**src/rtl/adder_pipe.sv**
```systemverilog
// rtl/adder_pipe.sv - pipelined chunked two's-complement add/subtract with saturation and flags
// One STAGE_W-bit chunk is resolved per stage; the last chunk resolves straight into the output register.
module adder_pipe #(
  parameter int WIDTH   = 16,
  parameter int STAGE_W = 4
) (
  input  logic             clk,
  input  logic             rst,
  input  logic             in_valid,
  output logic             in_ready,
  input  logic [WIDTH-1:0] a,
  input  logic [WIDTH-1:0] b,
  input  logic             sub,
  input  logic             sat,
  output logic             out_valid,
  input  logic             out_ready,
  output logic [WIDTH-1:0] sum,
  output logic             cout,
  output logic             ovf,
  output logic             zero,
  output logic             neg
);
  localparam int STAGES = WIDTH / STAGE_W;
  localparam int LO     = (STAGES - 1) * STAGE_W;

  if (STAGE_W < 1 || WIDTH < 2 || (WIDTH % STAGE_W) != 0) begin : g_bad_params
    $error("adder_pipe: WIDTH must be >= 2 and a multiple of STAGE_W");
  end

  // bp is the already-conditioned operand B' and cy the carry into the next unresolved chunk,
  // so subtract mode is fully folded in at the first stage.
  typedef struct packed {
    logic             vld;
    logic             sat;
    logic [WIDTH-1:0] a;
    logic [WIDTH-1:0] bp;
    logic [WIDTH-1:0] ps;
    logic             cy;
  } beat_t;

  function automatic logic [STAGE_W:0] chunk_add(input beat_t bt, input int c);
    return {1'b0, bt.a[c*STAGE_W +: STAGE_W]} + {1'b0, bt.bp[c*STAGE_W +: STAGE_W]}
           + (STAGE_W+1)'(bt.cy);
  endfunction

  logic advance;
  logic out_valid_q;

  assign advance  = !out_valid_q || out_ready;
  assign in_ready = advance;

  beat_t [STAGES-1:0] stg_in;

  assign stg_in[0] = {in_valid, sat, a, (sub ? ~b : b), {WIDTH{1'b0}}, sub};

  for (genvar k = 1; k < STAGES; k++) begin : g_stage
    beat_t beat_d;
    beat_t beat_q;

    always_comb begin
      beat_d = stg_in[k-1];
      {beat_d.cy, beat_d.ps[(k-1)*STAGE_W +: STAGE_W]} = chunk_add(stg_in[k-1], k - 1);
    end

    always_ff @(posedge clk or posedge rst) begin
      if (rst) begin
        beat_q <= '0;
      end else if (advance) begin
        beat_q <= beat_d;
      end
    end

    assign stg_in[k] = beat_q;
  end

  beat_t            last;
  logic [STAGE_W:0] fin_chunk;
  logic [WIDTH-1:0] raw;
  logic [WIDTH-1:0] fin_sum;
  logic             raw_ovf;

  assign last      = stg_in[STAGES-1];
  assign fin_chunk = chunk_add(last, STAGES - 1);

  always_comb begin
    raw                  = last.ps;
    raw[LO +: STAGE_W]   = fin_chunk[STAGE_W-1:0];
    raw_ovf              = (last.a[WIDTH-1] == last.bp[WIDTH-1]) && (raw[WIDTH-1] != last.a[WIDTH-1]);
    fin_sum              = raw;
    if (last.sat && raw_ovf) begin
      fin_sum = last.a[WIDTH-1] ? {1'b1, {(WIDTH-1){1'b0}}} : {1'b0, {(WIDTH-1){1'b1}}};
    end
  end

  logic [WIDTH-1:0] sum_q;
  logic             cout_q;
  logic             ovf_q;
  logic             zero_q;
  logic             neg_q;

  // Result fields only load on a valid beat so they keep their reset/last value across bubbles.
  always_ff @(posedge clk or posedge rst) begin
    if (rst) begin
      out_valid_q <= 1'b0;
      sum_q       <= '0;
      cout_q      <= 1'b0;
      ovf_q       <= 1'b0;
      zero_q      <= 1'b0;
      neg_q       <= 1'b0;
    end else if (advance) begin
      out_valid_q <= last.vld;
      if (last.vld) begin
        sum_q  <= fin_sum;
        cout_q <= fin_chunk[STAGE_W];
        ovf_q  <= raw_ovf;
        zero_q <= (fin_sum == '0);
        neg_q  <= fin_sum[WIDTH-1];
      end
    end
  end

  assign out_valid = out_valid_q;
  assign sum       = sum_q;
  assign cout      = cout_q;
  assign ovf       = ovf_q;
  assign zero      = zero_q;
  assign neg       = neg_q;

endmodule

```
**config.mk**
```make
export PLATFORM = ihp-sg13g2
export DESIGN_NAME = adder_pipe
export DESIGN_NICKNAME = d
export VERILOG_FILES = /design/src/rtl/adder_pipe.sv
export SDC_FILE = /design/constraint.sdc
export NUM_CORES = 1
export LEC_CHECK = 0
export ABC_CLOCK_PERIOD_IN_PS = 8020
export BUFFER_PORTS_ARGS = -buffer_cell sg13g2_buf_2
export CAP_MARGIN = 20
export CORE_AREA = 20 20 139 142
export DETAILED_ROUTE_END_ITERATION = 10
export DIE_AREA = 0 0 159 162
export GPL_ROUTABILITY_DRIVEN = 0
export GPL_TIMING_DRIVEN = 0
export HOLD_SLACK_MARGIN = 0.06
export PLACE_DENSITY = 0.95
export SLEW_MARGIN = 20
export SYNTH_ARGS = -nofsm -noshare
export SYNTH_HDL_FRONTEND = slang
export SYNTH_SLANG_ARGS = --single-unit
```
**constraint.sdc**
```tcl
create_clock -name clk -period 8.02 [get_ports clk]
set_clock_uncertainty 0.1 [all_clocks]
set_input_delay 1.604 -clock clk [delete_from_list [all_inputs] [get_ports clk]]
set_output_delay 1.604 -clock clk [all_outputs]
set_load 0.02 [all_outputs]
```
[Word level (Yosys, flattened, before mapping)]
Index checks and enable logic that the tools add are counted.
Word-level totals
  word-level logic and storage cells: 44
  register bits: 150
  input bits: 38
  output and inout bits: 22
Operators by class
  reductions and logical operators: 6
  add/sub/neg operators: 8
  equal/unequal tests: 2
  mux-type cells: 3
  bitwise gates (word level): 1
Operator list (count)
  2-to-1 mux 16 bit: 3
  adder 4 x 4 -> 5 bit: 4
  adder 5 x 1 -> 5 bit: 4
  logical NOT 16 bit: 1
  inverter 16 bit: 1
  logical AND 1 bit: 2
  AND reduction 2 bit: 1
  equality test 1 bit: 1
  logical NOT 1 bit: 1
  logical OR 1 bit: 1
  inequality test 1 bit: 1

[Depth between registers and ports, before layout]
Gate-level depths: netlist of run 1.
  depth after elaboration: 7
  depth in mapped cells: 10
  gate-level depth less buffers: 7

[Least setup slack after synthesis of run 1]
OpenSTA, ideal clock, no wires.
  path type: input port to output port
  from: in out_ready
  to: out in_ready
  arrival time: 2.210 ns
  path buffers: 4
  required time: 6.316 ns
  path slack: 4.106 ns
  stages: 6
  cells stage by stage: nor2b_1 > buf_1 > inv_1 > buf_2 > buf_2 > buf_1
On the way
  longest elaborated chain between the ends: 1
Ends and longest elaborated chain
  start: declaration: RTL line 16  | input logic out_ready,
  logical OR 1 bit: RTL line 49  | assign advance = !out_valid_q || out_ready;
  end: declaration: RTL line 10  | output logic in_ready,
No other way between the ends.

[Worst setup path after layout of run 1]
Ends and elaborated chain as after synthesis.

==> results of run 1 <==
Yosys cell counts, types with 6 or more instances:
library cell    n
xor2_1         10
buf_1          19
mux2_1         49
nand2_1        66
a21o_1          6
xnor2_1        33
nand2b_1        8
o21ai_1        54
a21oi_1        18
inv_1          11
a21oi_2         9
nor2_1         10
dfrbpq_1      101
nand3_1         8
power groups by stage:
stage          clock network, mW  logic [mW]  registers (mW)
6_report                   0.279       0.562            1.08
5_1_grt                    0.301       0.615            1.09
2_1_floorplan                  0       0.390            1.08
4_1_cts                    0.281       0.563            1.08
3_3_place_gp                   0       0.507            1.07
3_5_place_dp                   0       0.551            1.08
cell families after synthesis:
family / after synthesis
flops: 101
xor+xnor: 43
buf+inv: 40
simple gates: 109
mux: 49
compound gates: 90
routing by layer:
metal   global-route usage (%)  part of all wire [%]  vias to the layer above
Metal1                       -                     -                     1791
Metal3                    11.3                    39                      116
Metal2                    24.5                    56                     1587
Metal5                       0                  0.15                        -
Metal4                   0.393                   5.3                        2
area by class of cell:
type	instances	area (µm²)
Clock buffer	17	392
Multi-Input combinational cell	291	3300
Sequential cell	101	4950
Buffer	29	305
Inverter	11	59.9
Fill cell	589	4030
Clock inverter	11	59.9
Timing Repair Buffer	96	800
tightest hold or removal path, stage by stage, from the launching register on:
cell	delay, ps
dfrbpq_1	180
nand2_1	40
o21ai_1	40
worst paths after layout:
path	to	from	cells after the start	slack (ps)
worst max-delay path	in_ready	out_ready	10	3490
worst min-delay path	sum[13]	sum[13]	2	180
worst max register to register	g_stage[3].beat_q[46]	out_valid	11	6120
worst min register to register	sum[13]	sum[13]	2	180
max in group asynchronous	g_stage[2].beat_q[28]	rst	5	5750
min in group asynchronous	g_stage[2].beat_q[30]	rst	4	1690
cells in the final DEF (no fill, tap or decap), types with 6 or more instances in the layout:
cell        n
a21oi_1    18
nand2_1    66
a21o_1      6
xnor2_1    33
buf_1      58
buf_2      62
inv_1      22
dfrbpq_1  101
xor2_1     10
buf_8      18
mux2_1     49
nor2_1     10
nand2b_1    8
a21oi_2     9
o21ai_1    54
nand3_1     8
stage by stage:
stage,setup WS [ps],total power [mW],area [µm²],std cells,hold WS (ps)
3_3_place_gp,3700,1.58,9130,489,170
4_1_cts,3460,1.92,9860,556,188
2_1_floorplan,4110,1.47,8610,432,162
5_1_grt,3350,2.01,9860,556,199
3_5_place_dp,3500,1.63,9410,528,177
6_report,3490,1.92,9860,556,183
sequential cells by signal (all words and copies together) (netlist names):
signal	flops
out_valid	1
neg	1
zero	1
g_stage.beat_q	81
sum	15
cout	1
ovf	1
==> run_results.csv, run 1 <==
group,metric,value,unit
status,status,"finished, violations left",
status,failed_checks,"fanout limit",
route,viasPerCell,6.29,
die,ioPinCount,60,
clock_tree,cts_buffers,17,
clock_tree,clockRootBuffer,"buf_4",
worst_setup_path,critPathBufInv,9,
worst_setup_path,critPathSlowestCell,"buf_1",
sta,rsz0062_at_grt,"no",
worst_setup_path,cpPeakStageDelay,230,ps
logic_synthesis,synth.yosys.seq_area_share,57.5,%
clock_tree,path_clk_slew,40,ps
logic_synthesis,synth_compound_area_share,10.5,%
route,drc,0,
logic_synthesis,synth_top_area_cell,"dfrbpq_1",
route,num_vias,3496,
sta,hold_viol_final,0,
route,detail_route.first_pass.iterations,4,
route,route.metal4.wl,838,µm
die,die_x,159,µm
power_and_ir_drop,ir_drop,2.46,mV
logic_synthesis,synth_comb_area_leader,"compound AO/OA/AOI/OAI gates",
route,first_iter_violations,218,
logic_synthesis,synth-xor-area-share,7.25,%
logic_synthesis,yosysWarnings,1,
layout,synthToLayoutAreaGrowth,14.5,%
layout,fin_nets,585,
logic_synthesis,ys_ff_latch,101,
place,dpl.hpwl,11700,µm
global_route,grt_max_degree,17,
sta,worst_pin_slew,274,ps
power_and_ir_drop,p_comb_share,29.3,%
layout,num_antenna_cells,0,
route,totalWireLength,15700,µm
die,core_area,13900,µm²
worst_setup_path,critPathKind,"input port to primary output",
clock_tree,htreeDepth,4,
power_and_ir_drop,seq_power_share,56.2,%
global_route,antenna_found_initial,0,
logic_synthesis,syn_inst,432,
logic_synthesis,synth_top_area_share,57.5,%
sta,fmax,221,MHz
clock_tree,clkLatencyLatePin,350,ps
global_route,grt_pass1_wl,24900,µm
sta,finalSetupViolations,0,
logic_synthesis,synth_nets,470,
power_and_ir_drop,powerDensity,194,nW/µm²
worst_setup_path,cp_top_family,"buffers and inverters",
clock_tree,cts_tree,"done",
power_and_ir_drop,switchingPower,0.514,mW
route,antenna_left,0,
die,nWellTaps,0,
job,maxCapViolations,0,
die,die_area,25800,µm²
route,drt-wirelength-per-cell,28.3,µm
logic_synthesis,synth.distinct_cells,28,
place,io_buffer_count,57,
global_route,track_usage,8.61,%
clock_tree,clockBufferDepth,2,
clock_tree,clock-sinks,101,
worst_setup_path,start_kind,"input port",
worst_setup_path,critPathRequiredTime,6320,ps
sta,fin_crit,4530,ps
clock_tree,ctsHoldBuffers,0,
logic_synthesis,netlist_area,8610,µm²
power_and_ir_drop,leakagePower,326,nW
global_route,overflow,0,
global_route,grt_pass1_vias,3542,
power_and_ir_drop,p_clk_share,14.5,%
layout,fin_util,71.0,%
logic_synthesis,ys.flop_type,"dfrbpq_1",
route,route.metal3.wl,6080,µm
logic_synthesis,avgSynthCellArea,19.9,µm²
sta,maxSlewViolCount,0,
sta,final.period_utilization,56.4,%
power_and_ir_drop,swShare,26.8,%
worst_setup_path,cp.arrival,2820,ps
sta,drv_fanout,1,
worst_setup_path,cp_max_fo,8,
logic_synthesis,synth.area.top_cells,"dfrbpq_1 (57%), mux2_1 (10%), o21ai_1 (5.7%)",
sta,fin_tns_setup,0,ps
die,dieHeight,162,µm
worst_hold_path,hold_class,"flip-flop to flip-flop",
die,num_rows,31,
sta,relSlewSlack,89.1,%
logic_synthesis,yosys.area_share.simple,10.3,%
clock_tree,postCtsSetupRepairBufs,0,
logic_synthesis,synthMuxAreaShare,10.3,%
power_and_ir_drop,p_int,1.40,mW
worst_setup_path,crit_chain,"buf_2, nor2b_1, buf_1, inv_1, buf_2, buf_1, buf_2, buf_1, buf_1, buf_2",
layout,drive_above_1_share,16.9,%
route,drt-metal2-wl,8810,µm
die,start_util,62.0,%
clock_tree,cts_resized,0,
worst_setup_path,cp-end-kind,"primary output",
Note: power is estimated with default switching activity, not from simulation.
==> run 2, diff against run 1 <==
==> config.mk (replaced) <==
export PLATFORM = ihp-sg13g2
export DESIGN_NAME = adder_pipe
export DESIGN_NICKNAME = d
export VERILOG_FILES = /design/src/rtl/adder_pipe.sv
export SDC_FILE = /design/constraint.sdc
export NUM_CORES = 1
export LEC_CHECK = 0
export ABC_AREA = 1
export ABC_CLOCK_PERIOD_IN_PS = 3900
export BUFFER_PORTS_ARGS = -buffer_cell sg13g2_buf_2
export CAP_MARGIN = 20
export CORE_AREA = 20 20 148 151
export DETAILED_ROUTE_END_ITERATION = 10
export DIE_AREA = 0 0 168 171
export GPL_ROUTABILITY_DRIVEN = 0
export GPL_TIMING_DRIVEN = 0
export HOLD_SLACK_MARGIN = 0.06
export PLACE_DENSITY = 0.89
export SLEW_MARGIN = 20
export SYNTH_ARGS = -nofsm -noshare
export SYNTH_HDL_FRONTEND = slang
export SYNTH_SLANG_ARGS = --single-unit
==> constraint.sdc (replaced) <==
create_clock -name clk -period 3.9 [get_ports clk]
set_clock_uncertainty 0.1 [all_clocks]
set_input_delay 0.78 -clock clk [delete_from_list [all_inputs] [get_ports clk]]
set_output_delay 0.78 -clock clk [all_outputs]
set_load 0.02 [all_outputs]
==> run_results.csv, run 2 <==
group,metric,value,unit
layout,final_cell_mix,"dfrbpq_1 (101), nand2_1 (64), buf_2 (62)",
logic_synthesis,avgSynthCellArea,18.4,µm²
clock_tree,clkLatencyLatePin,340,ps
route,route.metal4.wl,354,µm
worst_setup_path,start_kind,"input port",
logic_synthesis,synth_common_cells,"dfrbpq_1 (101), nand2_1 (64), inv_1 (50), o21ai_1 (38), nor2_1 (37)",
die,ioPinCount,60,
global_route,overflow,0,
route,drt-metal2-wl,8250,µm
global_route,grt_pass1_wl,23300,µm
sta,fmax,376,MHz
layout,postLayoutCellArea,9500,µm²
sta,fin_crit,2660,ps
route,drc,0,
layout,top_register,"g_stage.beat_q",
sta,hold_ws,196,ps
logic_synthesis,netlist_area,8260,µm²
route,viasPerCell,5.97,
power_and_ir_drop,seq_power_share,57.2,%
sta,maxSlewViolCount,0,
layout,final_common_cell,"dfrbpq_1",
die,num_rows,33,
power_and_ir_drop,swShare,26.8,%
sta,drv_fanout,1,
clock_tree,cts_tree,"done",
worst_setup_path,critPathKind,"input port to primary output",
logic_synthesis,ys_ff_latch,101,
place,dpl.hpwl,11700,µm
job,maxCapViolations,0,
power_and_ir_drop,powerDensity,399,nW/µm²
power_and_ir_drop,switchingPower,1.02,mW
layout,drive_above_1_share,15.4,%
sta,fin_tns_setup,0,ps
place,io_buffer_count,58,
place,post-place-ws,1240,ps
clock_tree,clockRootBuffer,"buf_4",
layout,synthToLayoutAreaGrowth,15.0,%
worst_hold_path,hold_class,"flip-flop to flip-flop",
route,detail_route.first_pass.iterations,4,
clock_tree,path_clk_slew,40,ps
worst_setup_path,cp-startpoint,"out_ready",
route,num_vias,3408,
global_route,grt_max_degree,17,
power_and_ir_drop,p_clk_share,15.0,%
clock_tree,postCtsSetupRepairBufs,0,
route,totalWireLength,14800,µm
logic_synthesis,syn_inst,449,
power_and_ir_drop,ir_drop,3.76,mV
logic_synthesis,synth.most_common_cell,"dfrbpq_1",
status,failed_checks,"fanout limit",
clock_tree,cts_resized,0,
worst_setup_path,cp.arrival,1780,ps
die,die_x,168,µm
route,route.metal3.wl,6220,µm
place,placed_cell_area,9050,µm²
clock_tree,clock-sinks,101,
logic_synthesis,synth_nets,487,
power_and_ir_drop,p_int,2.78,mW
layout,largest_reg_flops,81,
global_route,track_usage,7.25,%
logic_synthesis,synth.yosys.seq_area_share,59.9,%
sta,final.period_utilization,68.3,%
clock_tree,htreeDepth,4,
logic_synthesis,synth_top_area_share,59.9,%
logic_synthesis,yosysWarnings,1,
route,antenna_left,0,
worst_setup_path,reg2reg_from,"out_valid",
sta,rsz0062_at_grt,"no",
clock_tree,ctsHoldBuffers,0,
status,status,"finished, violations left",
power_and_ir_drop,power,3.79,mW
die,nWellTaps,0,
worst_setup_path,reg2reg_depth,8,
die,die_area,28700,µm²
route,first_iter_violations,184,
sta,setup_slack,1240,ps
sta,finalSetupViolations,0,
die,core_area,15900,µm²
worst_setup_path,cp-end-kind,"primary output",
layout,fin_nets,600,
sta,hold_viol_final,0,
die,start_util,51.9,%
route,drt-wirelength-per-cell,26.0,µm
worst_setup_path,cp_max_fo,8,
logic_synthesis,ys.flop_type,"dfrbpq_1",
global_route,grt_pass1_vias,3483,
power_and_ir_drop,leakagePower,463,nW
power_and_ir_drop,p_comb_share,27.8,%
die,dieHeight,171,µm
logic_synthesis,synth.area.top_cells,"dfrbpq_1 (60%), mux2_1 (7.0%), nand2_1 (5.6%)",
sta,relSlewSlack,86.4,%
clock_tree,cts_buffers,17,
place,place_inst,543,
logic_synthesis,synth_top_area_cell,"dfrbpq_1",
sta,worst_pin_slew,342,ps
worst_hold_path,min_path_cells,2,
worst_hold_path,min_from,"g_stage[1].beat_q[50]",
layout,num_antenna_cells,0,
worst_setup_path,critPathRequiredTime,3020,ps
logic_synthesis,synth.distinct_cells,21,
global_route,antenna_found_initial,0,
layout,fin_util,59.7,%
clock_tree,clockBufferDepth,2,
layout,instances_no_fill,571,
-- run 2: changes by cell type after synthesis, sizes merged, moves of 5 or more --
cell,before,now
inv,11,51
nor2,10,38
a22oi,1,18
mux2,49,32
o21ai,54,38
xnor2,33,25
buf,29,22
nand2b,8,1
a21o,6,0
nand3,8,3
-- run 2: path summary, 6_finish.rpt --
path / endpoint / slack (ps)
max: in_ready / 1240
min reg2reg: g_stage[1].beat_q[50] / 200
min: g_stage[1].beat_q[50] / 200
min in group asynchronous: g_stage[2].beat_q[49] / 780
max reg2reg: g_stage[1].beat_q[0] / 2150
max in group asynchronous: g_stage[3].beat_q[47] / 2350
-- run 2: critical path, stage by stage --
cell and delay (ps):
buf_2 60, nor2b_1 90, buf_1 130, buf_1 170, inv_1 100, buf_1 130, buf_1 190, buf_2 140
-- run 2: area by class of cell --
type	count	area [µm²]
flip-flops and latches	101	4950
plain buffers	22	174
repair buffers	94	787
inverters	51	279
clock buffers	17	392
fillers	810	6420
clock inverters	11	59.9
multi-input cells	275	2860
-- run 2: cell families (layout without fill, tap and decap cells) --
| family | count (synthesis) | count (layout) | synth area share, % |
|---|---|---|---|
| AOI/OAI and AO/OA | 87 | 87 | 9.94 |
| xor gates and xnor gates | 39 | 39 | 6.85 |
| DFF | 101 | 101 | 59.9 |
| buffers and inverters | 73 | 195 | 5.49 |
| muxes | 32 | 32 | 7.03 |
| and+or+nand+nor | 117 | 117 | 10.8 |
-- run 2: power by group through the flow --
stage,registers [mW],logic (mW),clock network (mW)
global route,2.20,1.17,0.612
global placement,2.18,0.965,0
finish,2.17,1.05,0.569
CTS,2.17,1.06,0.575
floorplan,2.18,0.715,0
detailed placement,2.19,1.04,0
-- run 2: routing by layer --
metal | part of all wire (%) | global-route usage [%] | vias up
Metal1 | - | - | 1764
Metal2 | 56 | 19.5 | 1578
Metal3 | 42 | 10.6 | 66
Metal4 | 2.4 | 0 | 0
Metal5 | 0 | 0 | -
==> run 3, diff against run 2 <==
--- a/config.mk
+++ b/config.mk
@@ -6,7 +6,7 @@
 export NUM_CORES = 1
 export LEC_CHECK = 0
 export ABC_AREA = 1
-export ABC_CLOCK_PERIOD_IN_PS = 3900
+export ABC_CLOCK_PERIOD_IN_PS = 2400
 export BUFFER_PORTS_ARGS = -buffer_cell sg13g2_buf_2
 export CAP_MARGIN = 20
 export CORE_AREA = 20 20 148 151
==> constraint.sdc (replaced) <==
create_clock -name clk -period 2.4 [get_ports clk]
set_clock_uncertainty 0.1 [all_clocks]
set_input_delay 0.48 -clock clk [delete_from_list [all_inputs] [get_ports clk]]
set_output_delay 0.48 -clock clk [all_outputs]
set_load 0.02 [all_outputs]
==> run_results.csv, run 3 (synthesis gave the netlist of run 2 again) <==
group,metric,value,unit
sta,hold_viol_final,0,
route,detail_route.first_pass.iterations,4,
layout,instances_no_fill,572,
die,die_x,168,µm
sta,finalSetupViolations,0,
clock_tree,cts_tree,"done",
worst_setup_path,reg2reg_from,"g_stage[3].beat_q[45]",
clock_tree,postCtsSetupRepairBufs,0,
sta,final.period_utilization,87.5,%
die,num_rows,33,
layout,synthToLayoutAreaGrowth,15.1,%
route,totalWireLength,14800,µm
sta,fin_tns_setup,0,ps
worst_setup_path,crit_top_cell,"buf_1",
status,failed_checks,"fanout limit",
worst_setup_path,start_kind,"flip-flop",
worst_setup_path,reg2reg_to,"sum[1]",
die,nWellTaps,0,
sta,fmax,476,MHz
layout,largest_reg_flops,81,
clock_tree,cts_resized,0,
clock_tree,clockBufferDepth,2,
clock_tree,path_clk_slew,40,ps
worst_hold_path,min_from,"g_stage[2].beat_q[4]",
worst_setup_path,cp_top_family,"buffers and inverters",
worst_hold_path,min_path_cells,2,
layout,final_cell_mix,"dfrbpq_1 (101), nand2_1 (64), buf_2 (62)",
clock_tree,clockRootBuffer,"buf_4",
global_route,overflow,0,
status,status,"finished, violations left",
power_and_ir_drop,powerDensity,650,nW/µm²
sta,relSlewSlack,88.4,%
worst_hold_path,hold_class,"flip-flop to flip-flop",
worst_setup_path,critPathBufInv,6,
sta,fin_crit,2100,ps
clock_tree,htreeDepth,4,
route,drt-wirelength-per-cell,25.9,µm
die,dieHeight,171,µm
power_and_ir_drop,leakagePower,456,nW
worst_setup_path,critPathRequiredTime,1820,ps
layout,nFillCells,829,
route,antenna_left,0,
layout,top_register,"g_stage.beat_q",
power_and_ir_drop,ir_drop,8.02,mV
clock_tree,clock-sinks,101,
layout,fin_nets,601,
global_route,grt_pass1_vias,3492,
worst_setup_path,cp_max_fo,8,
die,die_area,28700,µm²
worst_setup_path,cp.arrival,1520,ps
place,dpl.hpwl,11500,µm
worst_setup_path,critPathKind,"flip-flop to primary output",
worst_setup_path,rrSetupSlack,630,ps
global_route,antenna_found_initial,0,
worst_setup_path,crit_chain,"nor2b_1, buf_1, buf_1, inv_1, buf_1, buf_1, buf_2",
die,start_util,51.9,%
die,core_area,15900,µm²
sta,drv_fanout,1,
worst_hold_path,hold_end,"g_stage[2].beat_q[4]",
worst_setup_path,critPathSlowestCell,"buf_1",
job,maxCapViolations,0,
global_route,grt_max_degree,17,
layout,drive_above_1_share,15.6,%
route,drc,0,
route,num_vias,3365,
clock_tree,cts_buffers,17,
sta,rsz0062_at_grt,"no",
clock_tree,ctsHoldBuffers,0,
place,io_buffer_count,58,
worst_setup_path,reg2reg_depth,14,
worst_setup_path,cp-end-kind,"primary output",
global_route,track_usage,7.23,%
layout,final_common_cell,"dfrbpq_1",
global_route,grt_pass1_wl,23200,µm
worst_setup_path,cpPeakStageDelay,200,ps
place,place_inst,544,
die,ioPinCount,60,
route,viasPerCell,5.88,
layout,num_antenna_cells,0,
route,first_iter_violations,156,
sta,maxSlewViolCount,0,
sta,worst_pin_slew,290,ps
clock_tree,clkLatencyLatePin,340,ps
run 3: routing by layer:
layer | wire length (µm) | share of wire, % | vias to the layer above | global-route usage [%]
Metal1 | - | - | 1769 | -
Metal2 | 8080 | 55 | 1539 | 19.3
Metal3 | 6290 | 43 | 57 | 10.6
Metal4 | 427 | 2.9 | 0 | 0.259
Metal5 | 0 | 0 | - | 0
run 3: through the flow:
step                      area, µm²  power [mW]  hold WS, ps  setup slack (ps)  utilization [%]
final                          9510        6.18          196               300             59.7
after global routing           9510        6.48          186               128             59.7
after CTS                      9510        6.20          197               291             59.7
after detailed placement       9060        5.25          187               307             56.9
after global placement         8790        5.10          177               389             55.2
after floorplan                8270        4.70          167               729                -
run 3: final cells by class:
cell class                 instances  area, µm²  share of cell area [%]
sequential                       101       4950                    52.0
multi-input combinational        275       2860                    30.1
timing repair buffer              95        795                    8.35
clock buffer                      17        392                    4.12
inverter                          51        281                    2.96
buffer                            22        174                    1.83
clock inverter                    11       59.9                   0.629
run 3: worst max-delay path by stage:
stage	from	endpoint	depth (start not counted)
finish	out_valid	in_ready	7
global route	out_valid	in_ready	7
CTS	out_valid	in_ready	7
detailed placement	out_ready	g_stage[3].beat_q[0]	9
global placement	rst	g_stage[1].beat_q[23]	2
floorplan	rst	cout	1
run 3: power breakdown:
group	internal (mW)	switching, mW
Sequential	3.24	0.287
Combinational	0.759	0.965
Clock	0.517	0.412
run 3: worst register-to-register path: stages, from the launching register on:
cell and delay, ps:
dfrbpq_1 220, nor2_2 60, o21ai_1 160, nand2_1 90, nand2_2 60, nand2_2 60
nand3_1 60, nand2_2 70, nand2_2 70, buf_4 100, buf_1 150, buf_2 130
buf_1 140, nand2_1 100, a22oi_1 90
